This design was run with modified .lib files in place of the original ASAP7 PDK's. Gate delays, capacitances and power were changed (see the excerpt below), so these are not the results of the original ASAP7. The PDK's .lef, .gds and wire RC files are unchanged.

$ cat src/rtl/led_counter_top.sv
// Up/down LED counter: synchronised enable/dir, prescaled step every DIV cycles, leds driven from the count register.
// First step lands DIV+2 edges after enable is sampled; there is no handshake or backpressure, so leds is valid every cycle.
module led_counter_top #(
  parameter int WIDTH = 4,
  parameter int DIV   = 5
) (
  input  logic             clk,
  input  logic             reset,
  input  logic             enable,
  input  logic             dir,
  output logic [WIDTH-1:0] leds
);

  localparam int            PW       = (DIV > 1) ? $clog2(DIV) : 1;
  localparam logic [PW-1:0] PRE_LAST = PW'(DIV - 1);

  logic             en_m_q, en_m_d;
  logic             en_s_q, en_s_d;
  logic             dir_m_q, dir_m_d;
  logic             dir_s_q, dir_s_d;
  logic [PW-1:0]    pre_q, pre_d;
  logic [WIDTH-1:0] cnt_q, cnt_d;
  logic             tick;

  always_comb begin
    en_m_d  = enable;
    en_s_d  = en_m_q;
    dir_m_d = dir;
    dir_s_d = dir_m_q;

    // For DIV=1 PRE_LAST is 0 and pre never leaves 0, so tick follows en_s.
    tick = en_s_q && (pre_q == PRE_LAST);

    pre_d = '0;
    if (en_s_q && (pre_q != PRE_LAST)) begin
      pre_d = pre_q + PW'(1);
    end

    cnt_d = cnt_q;
    if (tick) begin
      cnt_d = dir_s_q ? (cnt_q + WIDTH'(1)) : (cnt_q - WIDTH'(1));
    end
  end

  always_ff @(posedge clk or negedge reset) begin
    if (!reset) begin
      en_m_q  <= 1'b0;
      en_s_q  <= 1'b0;
      dir_m_q <= 1'b0;
      dir_s_q <= 1'b0;
      pre_q   <= '0;
      cnt_q   <= '0;
    end else begin
      en_m_q  <= en_m_d;
      en_s_q  <= en_s_d;
      dir_m_q <= dir_m_d;
      dir_s_q <= dir_s_d;
      pre_q   <= pre_d;
      cnt_q   <= cnt_d;
    end
  end

  assign leds = cnt_q;

endmodule

$ cat config.mk
export PLATFORM = asap7
export DESIGN_NAME = led_counter_top
export DESIGN_NICKNAME = d
export VERILOG_FILES = /design/src/rtl/led_counter_top.sv
export SDC_FILE = /design/constraint.sdc
export NUM_CORES = 1
export LEC_CHECK = 0
export BUFFER_PORTS_ARGS = -buffer_cell BUFx2_ASAP7_75t_R
export CORE_AREA = 2.5 2.5 6.6 6.8
export CORNER = WC
export CTS_CLUSTER_DIAMETER = 25
export DETAILED_ROUTE_END_ITERATION = 6
export DIE_AREA = 0 0 9.1 9.3
export PLACE_DENSITY = 0.72
export SLEW_MARGIN = 5
export SYNTH_ARGS = -nofsm -noshare
export SYNTH_HDL_FRONTEND = slang
export SYNTH_SLANG_ARGS = --single-unit
export WC_NLDM_LIB_FILES = /design/modified/asap7sc7p5t_AO_RVT_SS_nldm_211120.lib /design/modified/asap7sc7p5t_INVBUF_RVT_SS_nldm_220122.lib /design/modified/asap7sc7p5t_OA_RVT_SS_nldm_211120.lib /design/modified/asap7sc7p5t_SIMPLE_RVT_SS_nldm_211120.lib /design/modified/asap7sc7p5t_SEQ_RVT_SS_nldm_220123.lib
$ cat constraint.sdc
# times in ps, capacitances in fF
create_clock -name clk -period 390 [get_ports clk]
set_clock_uncertainty 10 [all_clocks]
set_input_delay 58.5 -clock clk [delete_from_list [all_inputs] [get_ports clk]]
set_output_delay 58.5 -clock clk [all_outputs]
set_load 5 [all_outputs]
$ cat asap7_excerpts/config.mk
# Some lines of asap7/config.mk
# The design's config.mk overrides what is set with ?=.
export DONT_USE_CELLS          = *x1p*_ASAP7* *xp*_ASAP7*
export DONT_USE_CELLS          += SDF* ICG*
export IO_PLACER_H             ?= M4
export IO_PLACER_V             ?= M5
export PLACE_DENSITY ?= 0.60
export MIN_ROUTING_LAYER       ?= M2
export MIN_CLK_ROUTING_LAYER   ?= M4
export MAX_ROUTING_LAYER       ?= M7
$ cat asap7_excerpts/tech.lef
# Some lines of asap7/lef/asap7_tech_1x_201209.lef
LAYER M2
  TYPE ROUTING ;
  DIRECTION HORIZONTAL ;
  WIDTH 0.018 ;
  PITCH 0.045 0.036 ;
END M2
LAYER M3
  TYPE ROUTING ;
  DIRECTION VERTICAL ;
  PITCH 0.036 ;
  WIDTH 0.018 ;
END M3
LAYER M4
  TYPE ROUTING ;
  DIRECTION HORIZONTAL ;
  PITCH 0.048 ;
  WIDTH 0.024 ;
END M4
LAYER M5
  TYPE ROUTING ;
  DIRECTION VERTICAL ;
  PITCH 0.048 ;
  WIDTH 0.024 ;
END M5
LAYER M6
  TYPE ROUTING ;
  DIRECTION HORIZONTAL ;
  PITCH 0.064 ;
  WIDTH 0.032 ;
END M6
LAYER M7
  TYPE ROUTING ;
  DIRECTION VERTICAL ;
  PITCH 0.064 ;
  WIDTH 0.032 ;
  TYPE ROUTING ;
  DIRECTION VERTICAL ;
END M7
# Some lines of asap7/lef/asap7sc7p5t_28_R_1x_220121a.lef
SITE asap7sc7p5t
  CLASS CORE ;
  SIZE 0.054 BY 0.270 ;
END asap7sc7p5t
$ cat asap7_excerpts/setRC.tcl
# Some lines of asap7/setRC.tcl
# Resistance in kohm and capacitance in fF, per um of wire. Final timing uses extracted values instead.
set_layer_rc -layer M2 -resistance 4.62311E-02 -capacitance 1.84542E-01
set_layer_rc -layer M3 -resistance 3.63251E-02 -capacitance 1.53955E-01
set_layer_rc -layer M4 -resistance 2.03083E-02 -capacitance 1.89434E-01
set_layer_rc -layer M5 -resistance 1.93005E-02 -capacitance 1.71593E-01
set_layer_rc -layer M6 -resistance 1.18619E-02 -capacitance 1.76146E-01
set_layer_rc -layer M7 -resistance 1.25311E-02 -capacitance 1.47030E-01
set_wire_rc -signal -resistance 3.23151E-02 -capacitance 1.73323E-01
set_wire_rc -clock -resistance 5.13971E-02 -capacitance 1.44549E-01
$ cat asap7_excerpts/modified/cells.lib
/* modified .lib (not the original values) */
/* Excerpt of the modified library that the flow read. Cells: for some kinds of gate, the type with
   the most instances after synthesis of run 1. Some cells of the worst setup path after layout of
   run 1 are included. Some of that path's arcs have their delay table, with only the index points
   near the path's slews and loads. Where several tables fit an arc's edges, the slowest sets its
   delay; tables that set no delay on this path are left out. The other tables are samples, cut to
   their first index points. Units and nominal conditions, the same in each file, are given once.
   Everything else is left out. */
/* /design/modified/asap7sc7p5t_AO_RVT_SS_nldm_211120.lib (modified) */
library (asap7sc7p5t_AO_RVT_SS_nldm_211120) {
  delay_model : table_lookup;
  capacitive_load_unit (1,ff);
  leakage_power_unit : "1pW";
  time_unit : "1ps";
  voltage_unit : "1V";
  input_threshold_pct_fall : 50;
  input_threshold_pct_rise : 50;
  nom_voltage : 0.63;
  output_threshold_pct_fall : 50;
  output_threshold_pct_rise : 50;
  slew_lower_threshold_pct_fall : 10;
  slew_lower_threshold_pct_rise : 10;
  slew_upper_threshold_pct_fall : 90;
  slew_upper_threshold_pct_rise : 90;
  lu_table_template (delay_template_7x7_x1) {
    variable_1 : input_net_transition;
    variable_2 : total_output_net_capacitance;
  }
  cell (AOI211x1_ASAP7_75t_R) {
    area : 0.17496;
    leakage_power () {
      value : 618.941;
    }
    pin (Y) {
      direction : output;
      function : "(!A1 * !B * !C) + (!A2 * !B * !C)";
      timing () {
        related_pin : "A1";
        timing_sense : negative_unate;
        timing_type : combinational;
        cell_rise (delay_template_7x7_x1) {
          index_1 ("5, 10");
          index_2 ("0.72, 1.44");
          values ( \
            "19.4436, 26.2323", \
            "20.8216, 27.6158" \
          );
        }
      }
    }
    pin (A1) {
      direction : input;
      capacitance : 0.935699;
    }
    pin (A2) {
      direction : input;
      capacitance : 1.03672;
    }
    pin (B) {
      direction : input;
      capacitance : 1.00874;
    }
    pin (C) {
      direction : input;
      capacitance : 1.11242;
    }
  }
}
/* /design/modified/asap7sc7p5t_INVBUF_RVT_SS_nldm_220122.lib (modified) */
library (asap7sc7p5t_INVBUF_RVT_SS_nldm_211120) {
  lu_table_template (delay_template_7x7_x1) {
    variable_1 : input_net_transition;
    variable_2 : total_output_net_capacitance;
  }
  power_lut_template (power_template_7x7_x1) {
    variable_1 : input_transition_time;
    variable_2 : total_output_net_capacitance;
  }
  cell (INVx1_ASAP7_75t_R) {
    area : 0.04374;
    leakage_power () {
      value : 459.653;
    }
    pin (Y) {
      direction : output;
      function : "!A";
      timing () {
        related_pin : "A";
        timing_sense : negative_unate;
        timing_type : combinational;
        cell_rise (delay_template_7x7_x1) {
          index_1 ("40, 80");
          index_2 ("1.44, 2.88");
          values ( \
            "28.9723, 39.8583", \
            "38.8816, 53.9179" \
          );
        }
      }
      internal_power () {
        related_pin : "A";
        rise_power (power_template_7x7_x1) {
          index_1 ("5, 10, 20");
          index_2 ("0.72, 1.44");
          values ( \
            "0.145735, 0.147985", \
            "0.141569, 0.144776", \
            "0.136796, 0.139013" \
          );
        }
      }
    }
    pin (A) {
      direction : input;
      capacitance : 0.497739;
    }
  }
}
/* /design/modified/asap7sc7p5t_OA_RVT_SS_nldm_211120.lib (modified) */
library (asap7sc7p5t_OA_RVT_SS_nldm_211120) {
  lu_table_template (delay_template_7x7_x1) {
    variable_1 : input_net_transition;
    variable_2 : total_output_net_capacitance;
  }
  cell (OA21x2_ASAP7_75t_R) {
    area : 0.10206;
    leakage_power () {
      value : 1073.14;
    }
    pin (Y) {
      direction : output;
      function : "(A1 * B) + (A2 * B)";
      timing () {
        related_pin : "B";
        timing_sense : positive_unate;
        timing_type : combinational;
        when : "(A1 * !A2)";
        cell_rise (delay_template_7x7_x1) {
          index_1 ("10, 20, 40");
          index_2 ("1.44, 2.88");
          values ( \
            "26.5157, 31.1997", \
            "28.5428, 33.2358", \
            "32.5519, 37.2421" \
          );
        }
      }
    }
    pin (A1) {
      direction : input;
      capacitance : 0.605346;
    }
    pin (A2) {
      direction : input;
      capacitance : 0.64065;
    }
    pin (B) {
      direction : input;
      capacitance : 0.627297;
    }
  }
}
/* /design/modified/asap7sc7p5t_SIMPLE_RVT_SS_nldm_211120.lib (modified) */
library (asap7sc7p5t_SIMPLE_RVT_SS_nldm_211120) {
  lu_table_template (delay_template_7x7_x1) {
    variable_1 : input_net_transition;
    variable_2 : total_output_net_capacitance;
  }
  power_lut_template (power_template_7x7_x1) {
    variable_1 : input_transition_time;
    variable_2 : total_output_net_capacitance;
  }
  cell (AND2x4_ASAP7_75t_R) {
    area : 0.1458;
    leakage_power () {
      value : 2439.14;
    }
    pin (Y) {
      direction : output;
      function : "(A * B)";
      timing () {
        related_pin : "A";
        timing_sense : positive_unate;
        timing_type : combinational;
        cell_rise (delay_template_7x7_x1) {
          index_1 ("5, 10, 20");
          index_2 ("2.88, 5.76");
          values ( \
            "28.7615, 34.6739", \
            "30.2478, 36.1445", \
            "32.9747, 38.8679" \
          );
        }
      }
    }
    pin (A) {
      direction : input;
      capacitance : 0.933757;
    }
    pin (B) {
      direction : input;
      capacitance : 0.896576;
    }
  }
  cell (FAx1_ASAP7_75t_R) {
    area : 0.20412;
    leakage_power () {
      value : 1494.52;
    }
    pin (CON) {
      direction : output;
      function : "(!A * !B) + (!A * !CI) + (!B * !CI)";
    }
    pin (SN) {
      direction : output;
      function : "(A * B * !CI) + (A * !B * CI) + (!A * B * CI) + (!A * !B * !CI)";
      timing () {
        related_pin : "A";
        timing_sense : non_unate;
        timing_type : combinational;
        cell_fall (delay_template_7x7_x1) {
          index_1 ("40, 80");
          index_2 ("0.72, 1.44");
          values ( \
            "52.4649, 69.7674", \
            "59.528, 77.3103" \
          );
        }
      }
    }
    pin (A) {
      direction : input;
      capacitance : 1.98408;
    }
    pin (B) {
      direction : input;
      capacitance : 2.17093;
    }
    pin (CI) {
      direction : input;
      capacitance : 1.6474;
    }
  }
  cell (NAND2x1_ASAP7_75t_R) {
    area : 0.08748;
    leakage_power () {
      value : 550.746;
    }
    pin (Y) {
      direction : output;
      function : "(!A) + (!B)";
      timing () {
        related_pin : "A";
        timing_sense : negative_unate;
        timing_type : combinational;
        cell_rise (delay_template_7x7_x1) {
          index_1 ("20, 40, 80");
          index_2 ("0.72, 1.44");
          values ( \
            "19.1029, 23.6136", \
            "25.4245, 30.5903", \
            "34.328, 41.3787" \
          );
        }
      }
    }
    pin (A) {
      direction : input;
      capacitance : 1.21162;
    }
    pin (B) {
      direction : input;
      capacitance : 1.21102;
    }
  }
  cell (NOR2x1_ASAP7_75t_R) {
    area : 0.08748;
    leakage_power () {
      value : 757.417;
    }
    pin (Y) {
      direction : output;
      function : "(!A * !B)";
      timing () {
        related_pin : "A";
        timing_sense : negative_unate;
        timing_type : combinational;
        cell_rise (delay_template_7x7_x1) {
          index_1 ("5, 10, 20");
          index_2 ("0.72, 1.44, 2.88");
          values ( \
            "13.6658, 18.2229, 27.2376", \
            "15.2653, 19.8562, 28.9079", \
            "18.0342, 22.6594, 31.7662" \
          );
        }
      }
    }
    pin (A) {
      direction : input;
      capacitance : 1.12825;
    }
    pin (B) {
      direction : input;
      capacitance : 1.14678;
    }
  }
  cell (OR4x1_ASAP7_75t_R) {
    area : 0.10206;
    leakage_power () {
      value : 599.111;
    }
    pin (Y) {
      direction : output;
      function : "(A) + (B) + (C) + (D)";
      timing () {
        related_pin : "A";
        timing_sense : positive_unate;
        timing_type : combinational;
        cell_rise (delay_template_7x7_x1) {
          index_1 ("5, 10");
          index_2 ("0.72, 1.44");
          values ( \
            "21.2665, 26.6499", \
            "23.3339, 28.7183" \
          );
        }
      }
    }
    pin (A) {
      direction : input;
      capacitance : 0.653706;
    }
    pin (B) {
      direction : input;
      capacitance : 0.601658;
    }
    pin (C) {
      direction : input;
      capacitance : 0.596907;
    }
    pin (D) {
      direction : input;
      capacitance : 0.619436;
    }
  }
  cell (TIEHIx1_ASAP7_75t_R) {
    area : 0.04374;
    leakage_power () {
      value : 0.473978;
    }
    pin (H) {
      direction : output;
      function : "1";
    }
  }
  cell (XNOR2x2_ASAP7_75t_R) {
    area : 0.16038;
    leakage_power () {
      value : 2099.17;
    }
    pin (Y) {
      direction : output;
      function : "(A * B) + (!A * !B)";
      timing () {
        related_pin : "A";
        timing_sense : positive_unate;
        timing_type : combinational;
        when : "B";
        cell_rise (delay_template_7x7_x1) {
          index_1 ("5, 10");
          index_2 ("1.44, 2.88");
          values ( \
            "26.103, 30.9203", \
            "27.1863, 32.0053" \
          );
        }
      }
      internal_power () {
        related_pin : "B";
        when : "!A";
        rise_power (power_template_7x7_x1) {
          index_1 ("5, 10, 20");
          index_2 ("1.44, 2.88");
          values ( \
            "0.436473, 0.442701", \
            "0.432479, 0.438575", \
            "0.428539, 0.434671" \
          );
        }
      }
    }
    pin (A) {
      direction : input;
      capacitance : 0.884147;
    }
    pin (B) {
      direction : input;
      capacitance : 0.841615;
    }
  }
}
/* /design/modified/asap7sc7p5t_SEQ_RVT_SS_nldm_220123.lib (modified) */
library (asap7sc7p5t_SEQ_RVT_SS_nldm_220123) {
  lu_table_template (delay_template_7x7) {
    variable_1 : input_net_transition;
    variable_2 : total_output_net_capacitance;
  }
  power_lut_template (passive_power_template_7x1) {
    variable_1 : input_transition_time;
  }
  cell (DFFASRHQNx1_ASAP7_75t_R) {
    area : 0.37908;
    leakage_power () {
      value : 2482.72;
    }
    pin (QN) {
      direction : output;
      function : "IQN";
      timing () {
        related_pin : "CLK";
        timing_sense : non_unate;
        timing_type : rising_edge;
        cell_fall (delay_template_7x7) {
          index_1 ("20, 40");
          index_2 ("2.88, 5.76");
          values ( \
            "73.3201, 87.0853", \
            "77.9525, 91.7083" \
          );
        }
      }
    }
    pin (CLK) {
      direction : input;
      capacitance : 0.555497;
      internal_power () {
        when : "(!D * !RESETN * !SETN * !QN)";
        rise_power (passive_power_template_7x1) {
          index_1 ("5, 10, 20");
          values ( \
            "0.288684, 0.286547, 0.28316" \
          );
        }
      }
    }
    pin (D) {
      direction : input;
      capacitance : 0.675598;
    }
    pin (RESETN) {
      direction : input;
      capacitance : 0.901152;
    }
    pin (SETN) {
      direction : input;
      capacitance : 1.3138;
    }
    ff (IQN,IQNN) {
      clear : "!SETN";
      clocked_on : "CLK";
      next_state : "!D";
      preset : "!RESETN";
    }
  }
}
(results with the modified .lib)
Yosys cells after proc, flatten, opt, wreduce, memory -nomap -nowiden:

Index checks and enable logic that the tools add are counted.

* add/sub/neg operators: 3
* equality and inequality tests: 2
* multiplexer cells: 2
* reduce and logical (&&, ||, !) cells: 2

Operator list (number)
* $add 4x1->4 const B: 1
* $mux 4: 1
* $sub 4x1->4 const B: 1
* $add 3x1->3 const B: 1
* $eq 3x3->1 const B: 1
* $mux 3: 1
* $ne 3x3->1 const B: 1
* $logic_and 1x1->1: 2

* flip-flop bits (word level): 11
* input bits: 4
* output and inout bits: 4
* logic and storage cells: 15

Depth between registers and ports, before layout:

Gate-level depths: netlist of run 1.

* depth after elaboration: 3
* gate-level depth with buffers: 5
* gate-level depth less buffers: 5

Worst setup path after synthesis of run 1:

OpenSTA, ideal clock, no wires.

* path type: flip-flop to flip-flop
* start point: register cnt_q[1], in the netlist leds[1]
* end point: register cnt_q[2], in the netlist leds[2]
* clock period less this slack: 301.0 ps
* path buffers: 0
* setup time: 24.8 ps
* slack: 89.0 ps
* cell stages (with the launch flop): 6
* arrival: 266.2 ps
* cells stage by stage: DFFASRHQNx1 INVx1 FAx1 XNOR2x2 AND2x4 XNOR2x1

* word-level cells in the longest chain between the ends: 2
* elaborated cells on any way between the ends: 3

Ends and longest elaborated chain
* from (decl): line 22 `logic [WIDTH-1:0] cnt_q, cnt_d;`
* from (signal assigned): line 59 `cnt_q <= cnt_d;`
* $sub 4x1->4 or $add 4x1->4 (tied branches): line 41 `cnt_d = dir_s_q ? (cnt_q + WIDTH'(1)) : (cnt_q - WIDTH'(1));`
* $mux 4 (*): line 41

Mark *: on every way between the ends. The rest lies on a longest branch, timed or not.
A chain may end at the register's enable or synchronous reset.

Worst setup path after layout of run 1:

* start point: register cnt_q[0], in the netlist leds[0]
* end point: register cnt_q[1], in the netlist leds[1]

Same word-level chain as after synthesis.

Cells and area after synthesis of run 1, for the excerpt's cell types:

Instances and area
* DFFASRHQNx1: number 11, total area 4.170 µm²
* INVx1: number 8, total area 0.350 µm²
* XNOR2x2: number 3, total area 0.481 µm²
* OA21x2: number 3, total area 0.306 µm²
* FAx1: number 1, total area 0.204 µm²
* AOI211x1: number 1, total area 0.175 µm²
* AND2x4: number 1, total area 0.146 µm²
* OR4x1: number 1, total area 0.102 µm²
* NAND2x1: number 1, total area 0.087 µm²
* NOR2x1: number 1, total area 0.087 µm²
* TIEHIx1: number 1, total area 0.044 µm²
* types not in the excerpt (5): number 7, total area 0.802 µm²
* total: number 39, total area 6.955 µm²

Worst setup path after layout of run 1, arc by arc:

With extracted wires. A load is pins plus wire; the timer also models wire resistance, so a delay can differ from the table's value at that load.

* path type: flip-flop to flip-flop
* clock arrival at the launching flip-flop: 34.5 ps

Arc by arc
* DFFASRHQNx1: arc CLK to QN, edge in and out rise to fall, input wire delay 0.0 ps, slew at the input 21.4 ps, output load 3.07 fF, cell delay 74.4 ps, output arrival 108.9 ps
* INVx1: arc A to Y, edge in and out fall to rise, input wire delay 0.3 ps, slew at the input 41.9 ps, output load 2.60 fF, cell delay 38.3 ps, output arrival 147.6 ps
* FAx1: arc A to SN, edge in and out rise to fall, input wire delay 0.1 ps, slew at the input 50.5 ps, output load 1.25 fF, cell delay 67.1 ps, output arrival 214.8 ps
* NAND2x1: arc A to Y, edge in and out fall to rise, input wire delay 0.1 ps, slew at the input 51.9 ps, output load 0.69 fF, cell delay 27.8 ps, output arrival 242.8 ps
* OA21x2: arc B to Y, edge in and out rise to rise, input wire delay 0.1 ps, slew at the input 28.1 ps, output load 0.96 fF, cell delay 28.6 ps, output arrival 271.4 ps

* arrival: 271.5 ps
* required time: 393.8 ps
* slack: 122.3 ps

(results with the modified .lib)
==> flow_summary.yaml, run 1 <==
outcome:
  outcome: "complete, no violations"
drt:
  dr_total_vias: 378
  drt-initial-drc-count: 7
  routedWlPerCell_um: 1.033
  route.final.wire_length_um: 93
  drcViolationCount: 0
  detail-route-antenna-nets: 0
  drt_pass1_iterations: 2
  vias_per_cell: 4.200
floorplan:
  top_level_ports: 8
  core.rowCount: 15
  die-area_um2: 84.63
  die_h_um: 9.300
  core_um2: 16.40
  die_width_um: 9.100
  start_util: 0.4240
pwr:
  switching_share: 0.3290
  power_per_cell_area_nw_per_um2: 12310
  cellLeakagePower_nw: 41.85
  pwr-share-seq: 0.421
  p_comb_frac: 0.367
  internal_power_mw: 0.07511
  share_clk_of_total_power: 0.212
  power.switching_mw: 0.03685
  vdd_ir_drop_max_uv: 3622
global_route:
  maximum_number_of_pins_on_one_net_before_global_route_repair: 12
  grt_util_all_layers: 0.01551
  grt_use_m2: 0.03188
  grt_first_pass_wirelength_um: 160
  busiest_layer: "M2"
  via_count_of_the_first_global_routing_pass: 337
  globalRoutem3Util: 0.02467
  grt_util_m4: 0.01687
  globalRoute.totalOverflow: 0
worst_setup_path:
  worst-endpoint-required_ps: 394
  critical-path-max-stage-delay_ps: 74
  critical-path-slowest-cell: "DFFASRHQNx1_ASAP7_75t_R"
  cp.buffers_inverters: 1
  flop2flop_setup_slack_ps: 122
  critPathKind: "flip-flop to flip-flop"
  crit_path_cell_trace: "INVx1 -> FAx1 -> NAND2x1 -> OA21x2"
  timing.rr.start: "leds[0]$_DFFE_PN0P_"
  critPathTopFamily: "flip-flops"
  worstPathMaxFanout: 4
  worst_r2r_endpoint: "leds[1]$_DFFE_PN0P_"
  endpoint_kind: "flip-flop"
  worst_ep_arrival_time_ps: 272
  origin_of_the_worst_setup_path: "leds[0]$_DFFE_PN0P_"
  setup.worst_path.start_class: "flip-flop"
  timing.reg2reg.worst_path_depth: 4
finish:
  drive_gt1_frac: 0.3667
  n_fill_cell: 90
  area.growth.synth_to_final_pct: 30.81
  final_core_utilization: 0.5547
  number_of_nets_in_the_layout: 66
  num_antenna_cells: 0
yosys:
  synth_most_common_cell: "DFFASRHQNx1_ASAP7_75t_R"
  avgSynthCellArea_um2: 0.1783
  synth-seq-cells: 11
  synthesis.area_um2: 6.955
  async_reset_ff_frac: 1.000
  synth.top_cells.by_area: "DFFASRHQNx1_ASAP7_75t_R 60%, XNOR2x2_ASAP7_75t_R 6.9%, INVx1_ASAP7_75t_R 5.0%"
  top_area_cell_type_share_of_the_netlist_area: 0.5996
  post-synth-top-area-cell: "DFFASRHQNx1_ASAP7_75t_R"
  ys_types: 16
  syn_inst_count: 39
  yosysWarnings: 1
  yosysSeqAreaShare: 0.5996
  synthTopCellsByCount: "11 x DFFASRHQNx1_ASAP7_75t_R, 8 x INVx1_ASAP7_75t_R, 3 x OA21x2_ASAP7_75t_R, 3 x XNOR2x2_ASAP7_75t_R"
  ys_dominant_reg_cell: "DFFASRHQNx1_ASAP7_75t_R"
timing:
  worst_slew_pin_slew_ps: 64.18
  grt_setup_unrepaired: "no"
  worst_setup_margin_ps: 122.3
  max_freq_mhz: 3735
  final_period_utilization: 0.6864
  drv_slew: 0
  timing.max_slew.rel_slack: 0.7994
  setup_tns_ps: 0
  layout_min_cycle_time_ps: 267.7
  setup_violations: 0
  final-hold-violation-count: 0
place:
  hpwlAfterDp_um: 78.50
  routabilityCongestion: 0.4465
  port_buffers: 7
  dp_worst_setup_slack_ps: 122.7
worst_hold_path:
  worst_hold_startpoint: "enable"
  worstHoldEndpoint: "en_m_q$_DFF_PN0_"
  hold-path-cell-count: 1
  holdCritPathClass: "input port to flip-flop"
clock_network:
  clk-insertion-delay-late_ps: 35
  ctsHoldBuffers: 0
  tritoncts: "done"
  cts_buf_count: 3
  number_of_cells_upsized_or_downsized_after_cts: 0
  cts.clk_slew.worst_paths_ps: 21
  cts_post_setup_buffers_inserted: 0
  clkSinkCount: 11
  clock_tree.buffer_depth: 2
  h-tree-depth: 1
  clk_root_buffer_cell: "BUFx2_ASAP7_75t_R"
job:
  max_cap_violations: 0
per-layer routing:
| metal | wire length (µm) | vias up |
|---|---|---|
| M4 | 13 | 6 |
| M3 | 41 | 19 |
| M7 | 0 | - |
| M6 | 0 | 0 |
| M5 | 2 | 0 |
| M2 | 36 | 209 |
| M1 | - | 144 |
final cells by class:
class                      count  area [µm²]  share of cell area
tap                           30      0.8748             0.09615
inverter                      10      0.4666             0.05128
sequential                    11       4.170              0.4583
clock buffer                   4      0.3208             0.03526
multi-input combinational     17       2.274              0.2500
timing repair buffer           7      0.5103             0.05609
tie                           11      0.4811             0.05288
worst max path at each step:
| stage | end | slack, ps | cells after the start |
|---|---|---|---|
| after floorplan | leds[2]$_DFFE_PN0P_ | 89 | 5 |
| after global placement | leds[1]$_DFFE_PN0P_ | 126 | 4 |
| after detailed placement | leds[2]$_DFFE_PN0P_ | 123 | 5 |
| after CTS | leds[1]$_DFFE_PN0P_ | 120 | 4 |
| after global routing | leds[1]$_DFFE_PN0P_ | 114 | 4 |
| final | leds[1]$_DFFE_PN0P_ | 122 | 4 |
cells in the final DEF, fill, tap and decap left out, types with 2 or more instances in the layout:
master	synthesis	final
XNOR2x2_ASAP7_75t_R	3	3
TIEHIx1_ASAP7_75t_R	1	11
INVx1_ASAP7_75t_R	8	8
OA21x2_ASAP7_75t_R	3	3
INVx2_ASAP7_75t_R	2	2
BUFx2_ASAP7_75t_R	0	10
XNOR2x1_ASAP7_75t_R	2	2
DFFASRHQNx1_ASAP7_75t_R	11	11
logic make-up after synthesis:
kind of cell,count (synthesis),synth area share
buffers and inverters,10,0.06709
AO/OA/AOI/OAI,5,0.08595
XOR/XNOR,5,0.1195
other,1,0.006289
AND/OR/NAND/NOR,6,0.09224
adder cells (fa/ha/maj),1,0.02935
flip-flops,11,0.5996
worst register-to-register path: stages, from the launching register on:
cell and delay (ps):
DFFASRHQNx1_ASAP7_75t_R 74, INVx1_ASAP7_75t_R 39, FAx1_ASAP7_75t_R 67, NAND2x1_ASAP7_75t_R 28, OA21x2_ASAP7_75t_R 29
flip-flops by register name, indices dropped and copies added (netlist names):
signal   flops
leds         4
pre_q        3
dir_m_q      1
dir_s_q      1
en_m_q       1
en_s_q       1
power by group through the flow:
stage	logic [mW]	clock network [mW]	registers, mW
3_5_place_dp	0.0418	0	0.0479
4_1_cts	0.0419	0.0240	0.0473
6_report	0.0411	0.0237	0.0472
5_1_grt	0.0430	0.0254	0.0478
3_3_place_gp	0.0414	0	0.0477
2_1_floorplan	0.0324	0	0.0469
stage by stage:
stage	cell area (µm²)	std cells	hold slack, ps	total power, mW
finish	9.098	90	11.54	0.1120
global route	9.098	90	8.298	0.1161
CTS	9.098	90	11.01	0.1132
detailed placement	8.777	86	40.54	0.08962
global placement	8.777	86	39.09	0.08912
floorplan	7.392	49	29.57	0.07929
No activity file was read; power rests on OpenSTA's default activity.
==> run 2: changes to the inputs <==
clock period = 250 ps   (was 390 ps; I/O delays follow)
(results with the modified .lib)
==> flow_summary.yaml, run 2 (synthesized netlist as in run 1, its figures left out) <==
outcome:
  outcome: "complete, no violations"
pwr:
  post_route_total_power_mw: 0.1894
  power_per_cell_area_nw_per_um2: 18880
  p_comb_frac: 0.417
  switching_share: 0.3271
  power.switching_mw: 0.06195
  vdd_ir_drop_max_uv: 5123
  pwr-share-seq: 0.386
  cellLeakagePower_nw: 49.08
  share_clk_of_total_power: 0.197
  internal_power_mw: 0.1274
worst_setup_path:
  critPathKind: "flip-flop to flip-flop"
  worstPathMaxFanout: 3
  endpoint_kind: "flip-flop"
  worst-endpoint-required_ps: 257
  worst_ep_arrival_time_ps: 253
  setup.worst_path.start_class: "flip-flop"
floorplan:
  die-area_um2: 84.63
  die_h_um: 9.300
  die_width_um: 9.100
  core_um2: 16.40
  top_level_ports: 8
  core.rowCount: 15
  start_util: 0.4240
finish:
  fin_area_um2: 10.03
  area.growth.synth_to_final_pct: 44.23
  largest_register_ffs: 4
  final_common_cell: "BUFx2_ASAP7_75t_R"
  number_of_nets_in_the_layout: 78
  drive_gt1_frac: 0.5000
  layout_common_cells: "22 x BUFx2_ASAP7_75t_R, 11 x DFFASRHQNx1_ASAP7_75t_R, 11 x TIEHIx1_ASAP7_75t_R"
  num_antenna_cells: 0
  final_core_utilization: 0.6116
clock_network:
  clk_root_buffer_cell: "BUFx2_ASAP7_75t_R"
  tritoncts: "done"
  clkSinkCount: 11
  cts_buf_count: 3
  h-tree-depth: 1
  clk-insertion-delay-late_ps: 35
  cts.clk_slew.worst_paths_ps: 22
  clock_tree.buffer_depth: 2
global_route:
  grt_first_pass_wirelength_um: 194
  via_count_of_the_first_global_routing_pass: 422
  globalRoute.totalOverflow: 0
  grt_util_all_layers: 0.01926
  maximum_number_of_pins_on_one_net_before_global_route_repair: 12
  grt_use_m2: 0.03445
  busiest_layer: "M3"
  globalRoutem3Util: 0.03647
  grt_util_m4: 0.01390
timing:
  timing.max_slew.rel_slack: 0.8017
  layout_min_cycle_time_ps: 246.7
  max_freq_mhz: 4053
  setup_violations: 0
  worst_slew_pin_slew_ps: 63.46
  final-hold-violation-count: 0
  grt_setup_unrepaired: "yes"
  final_period_utilization: 0.9869
  drv_slew: 0
job:
  max_cap_violations: 0
worst_hold_path:
  holdCritPathClass: "input port to flip-flop"
drt:
  wl_m3_um: 55
  drt_pass1_iterations: 2
  m4_wirelength_um: 13
  vias_per_cell: 4.039
  detail-route-antenna-nets: 0
  drcViolationCount: 0
  route.final.wire_length_um: 113
  drt-initial-drc-count: 11
  dr_total_vias: 412
  routedWlPerCell_um: 1.108
  m2_length_um: 40
place:
  hpwlAfterDp_um: 89
  placed_cell_area_um2: 9.346
  routabilityCongestion: 0.4637
  port_buffers: 7
[run 2: cell count changes in the layout (fill, tap and decap cells not counted), sizes merged]
cell  previous run  this run
BUF             11        23
[run 2: final timing paths]
| path | startpoint | to | slack (ps) | depth (start not counted) |
|---|---|---|---|---|
| min in group asynchronous | reset | leds[2]$_DFFE_PN0P_ | 7 | 2 |
| setup reg to reg | leds[1]$_DFFE_PN0P_ | leds[1]$_DFFE_PN0P_ | 3 | 4 |
| hold / removal | enable | en_m_q$_DFF_PN0_ | 5 | 2 |
| max in group asynchronous | reset | pre_q[1]$_DFF_PN0_ | 208 | 2 |
| setup / recovery | leds[1]$_DFFE_PN0P_ | leds[1]$_DFFE_PN0P_ | 3 | 4 |
| hold reg to reg | en_m_q$_DFF_PN0_ | en_s_q$_DFF_PN0_ | 39 | 1 |
[run 2: repair_timing]
action,4_1_cts,5_1_grt
hold endpoints to repair,13,0
resized for setup,0,0
hold buffers,3,0
endpoints found under the setup margin,0,2
setup buffers,0,2
[run 2: layer usage]
metal	part of all wire	vias up
M6	0	0
M7	0	-
M2	0.35	219
M5	0.035	0
M4	0.12	7
M1	-	169
M3	0.49	17
[run 2: power by group through the flow]
stage	Clock (mW)	Combinational (mW)	Sequential [mW]
floorplan	0	0.0512	0.0746
global placement	0	0.0729	0.0734
detailed placement	0	0.0734	0.0741
CTS	0.0382	0.0744	0.0731
global route	0.0399	0.0820	0.0737
finish	0.0373	0.0790	0.0730
[run 2: critical path: stages (launching register included)]
cell and delay (ps):
DFFASRHQNx1_ASAP7_75t_R 76, INVx3_ASAP7_75t_R 26, FAx1_ASAP7_75t_R 65, NAND2x1_ASAP7_75t_R 24, OA21x2_ASAP7_75t_R 27
[run 2: layout make-up]
cell class	count	area, µm²
clock buffer	4	0.3208
fill	85	6.371
inverter	10	0.5249
multi-input combinational	17	2.274
sequential	11	4.170
tap	30	0.8748
tie	11	0.4811
timing repair buffer	19	1.385
[run 2: through the flow]
stage                     setup slack, ps  instances  hold WS [ps]  setup TNS [ps]
after floorplan                    -8.964         49         8.574          -14.20
after global placement              5.454         93         29.88               0
after detailed placement            1.879         93         29.91               0
after CTS                           1.460        100         3.668               0
after global routing               -1.582        102         2.547          -2.154
final                               3.271        102         5.087               0
==> run 3: changes to the inputs <==
CORE_AREA = 1 1 5.1 5.3   (was 2.5 2.5 6.6 6.8)
DIE_AREA = 0 0 6.1 6.3   (was 0 0 9.1 9.3)
(results with the modified .lib)
==> flow_summary.yaml, run 3 (synthesized netlist as in run 1, its figures left out) <==
pwr:
  internal_power_mw: 0.1282
  vdd_ir_drop_max_uv: 4804
  cellLeakagePower_nw: 49.19
  pwr-share-seq: 0.380
  p_comb_frac: 0.427
  power.switching_mw: 0.06039
  share_clk_of_total_power: 0.193
  switching_share: 0.3202
  power_per_cell_area_nw_per_um2: 18780
worst_setup_path:
  critPathTopFamily: "flip-flops"
  flop2flop_setup_slack_ps: 0.4
  setup.worst_path.start_class: "flip-flop"
  timing.rr.start: "leds[1]$_DFFE_PN0P_"
  worst_r2r_endpoint: "leds[3]$_DFFE_PN0P_"
  worstPathMaxFanout: 2
  worst-endpoint-required_ps: 255
  path_depth: 5
  worst_ep_arrival_time_ps: 255
  critical-path-slowest-cell: "DFFASRHQNx1_ASAP7_75t_R"
  endpoint_kind: "flip-flop"
  critPathKind: "flip-flop to flip-flop"
  critical-path-max-stage-delay_ps: 71
  timing.reg2reg.worst_path_depth: 5
  crit_path_cell_trace: "BUFx3 -> OR4x1 -> INVx1 -> OA21x2 -> XNOR2x1"
  cp.buffers_inverters: 2
  timing.critical_path.to: "leds[3]$_DFFE_PN0P_"
  origin_of_the_worst_setup_path: "leds[1]$_DFFE_PN0P_"
clock_network:
  h-tree-depth: 1
  cts.clk_slew.worst_paths_ps: 21
  tritoncts: "done"
  clkSinkCount: 11
  clock_tree.buffer_depth: 2
  number_of_cells_upsized_or_downsized_after_cts: 0
  clk-insertion-delay-late_ps: 34
  cts_buf_count: 3
  clk_root_buffer_cell: "BUFx2_ASAP7_75t_R"
finish:
  instances_no_fill: 102
  multiInputGateArea_um2: 2.274
  final_core_utilization: 0.6124
  layout_common_cells: "21 x BUFx2_ASAP7_75t_R, 11 x DFFASRHQNx1_ASAP7_75t_R, 11 x TIEHIx1_ASAP7_75t_R"
  seqCellArea_um2: 4.170
  area.growth.synth_to_final_pct: 44.44
  num_antenna_cells: 0
  number_of_nets_in_the_layout: 78
  n_fill_cell: 82
  largest_register_ffs: 4
  drive_gt1_frac: 0.5000
  final_common_cell: "BUFx2_ASAP7_75t_R"
  fin_area_um2: 10.05
outcome:
  outcome: "complete, no violations"
floorplan:
  start_util: 0.4240
  die_width_um: 6.100
  core.rowCount: 15
  die_h_um: 6.300
  top_level_ports: 8
  die-area_um2: 38.43
  core_um2: 16.40
drt:
  drt-initial-drc-count: 7
  m2_length_um: 34
  routedWlPerCell_um: 0.9608
  m4_wirelength_um: 10
  detail-route-antenna-nets: 0
  route.final.wire_length_um: 98
  dr_total_vias: 413
  drt_pass1_iterations: 3
  wl_m3_um: 50
  vias_per_cell: 4.049
  drcViolationCount: 0
job:
  max_cap_violations: 0
global_route:
  grt_util_all_layers: 0.03460
  globalRoute.totalOverflow: 0
  via_count_of_the_first_global_routing_pass: 400
  maximum_number_of_pins_on_one_net_before_global_route_repair: 12
  grt_first_pass_wirelength_um: 165
timing:
  final_period_utilization: 0.9984
  setup_violations: 0
  grt_setup_unrepaired: "yes"
  timing.max_slew.rel_slack: 0.8022
  worst_hold_slack_ps: 6.053
  worst_setup_margin_ps: 0.3953
  layout_min_cycle_time_ps: 249.6
  final-hold-violation-count: 0
  worst_slew_pin_slew_ps: 63.30
  drv_slew: 0
  max_freq_mhz: 4006
worst_hold_path:
  worst_hold_startpoint: "dir"
  holdCritPathClass: "input port to flip-flop"
place:
  placed_cells_incl_taps: 94
  hpwlAfterDp_um: 77.50
  dp_worst_setup_slack_ps: 3.502
  port_buffers: 7
  routabilityCongestion: 0.4654
  placed_cell_area_um2: 9.419
[run 3: changes by cell type in the layout (fill, tap and decap cells not counted)]
cell | previous run | this run
BUFx2_ASAP7_75t_R | 22 | 21
BUFx3_ASAP7_75t_R | 0 | 1
[run 3: how the worst min path moves through the flow]
stage,end,cells past startpoint,slack (ps)
4_1_cts,en_m_q$_DFF_PN0_,2,5
6_report,dir_m_q$_DFF_PN0_,2,6
2_1_floorplan,dir_m_q$_DFF_PN0_,0,9
5_1_grt,en_m_q$_DFF_PN0_,2,4
3_3_place_gp,en_m_q$_DFF_PN0_,1,30
3_5_place_dp,en_m_q$_DFF_PN0_,1,30
[run 3: worst reg2reg max path, delay by kind of cell, from the launching register on]
kind | cells | stage delay [ps]
AOI/OAI and AO/OA | 1 | 28
xor gates and xnor gates | 1 | 25
buffers and inverters | 2 | 38
and+or+nand+nor | 1 | 59
DFF | 1 | 71
[run 3: area by class of cell]
cell class                 instances  area share
inverter                          10     0.05225
tie                               11     0.04790
sequential                        11      0.4151
tap                               30     0.08708
multi-input combinational         17      0.2264
clock buffer                       4     0.03193
timing repair buffer              19      0.1393
[run 3: routing by layer]
| metal | global-route usage | share of wire | vias up |
|---|---|---|---|
| M7 | 0 | 0 | - |
| M6 | 0 | 0 | 0 |
| M5 | 0.01088 | 0.020 | 0 |
| M4 | 0.02294 | 0.10 | 2 |
| M3 | 0.06672 | 0.51 | 16 |
| M2 | 0.07038 | 0.35 | 227 |
| M1 | - | - | 168 |
[run 3: through the flow]
step | total power, mW | setup TNS, ps
final | 0.1886 | 0
after CTS | 0.1865 | 0
after floorplan | 0.1259 | -14.20
after global placement | 0.1481 | 0
after global routing | 0.1947 | -8.590
after detailed placement | 0.1491 | 0
[run 3: what timing repair did]
action                                  in CTS  in global routing
endpoints found under the setup margin       0                  2
endpoints found under the hold margin       13                  0
setup buffers                                0                  1
hold buffers                                 3                  0
[run 3: power by group through the flow]
stage,Clock (mW),Combinational (mW),Sequential (mW)
floorplan,0,0.0512,0.0746
global placement,0,0.0752,0.0728
detailed placement,0,0.0761,0.0730
CTS,0.0373,0.0771,0.0721
global route,0.0386,0.0837,0.0724
finish,0.0365,0.0805,0.0717
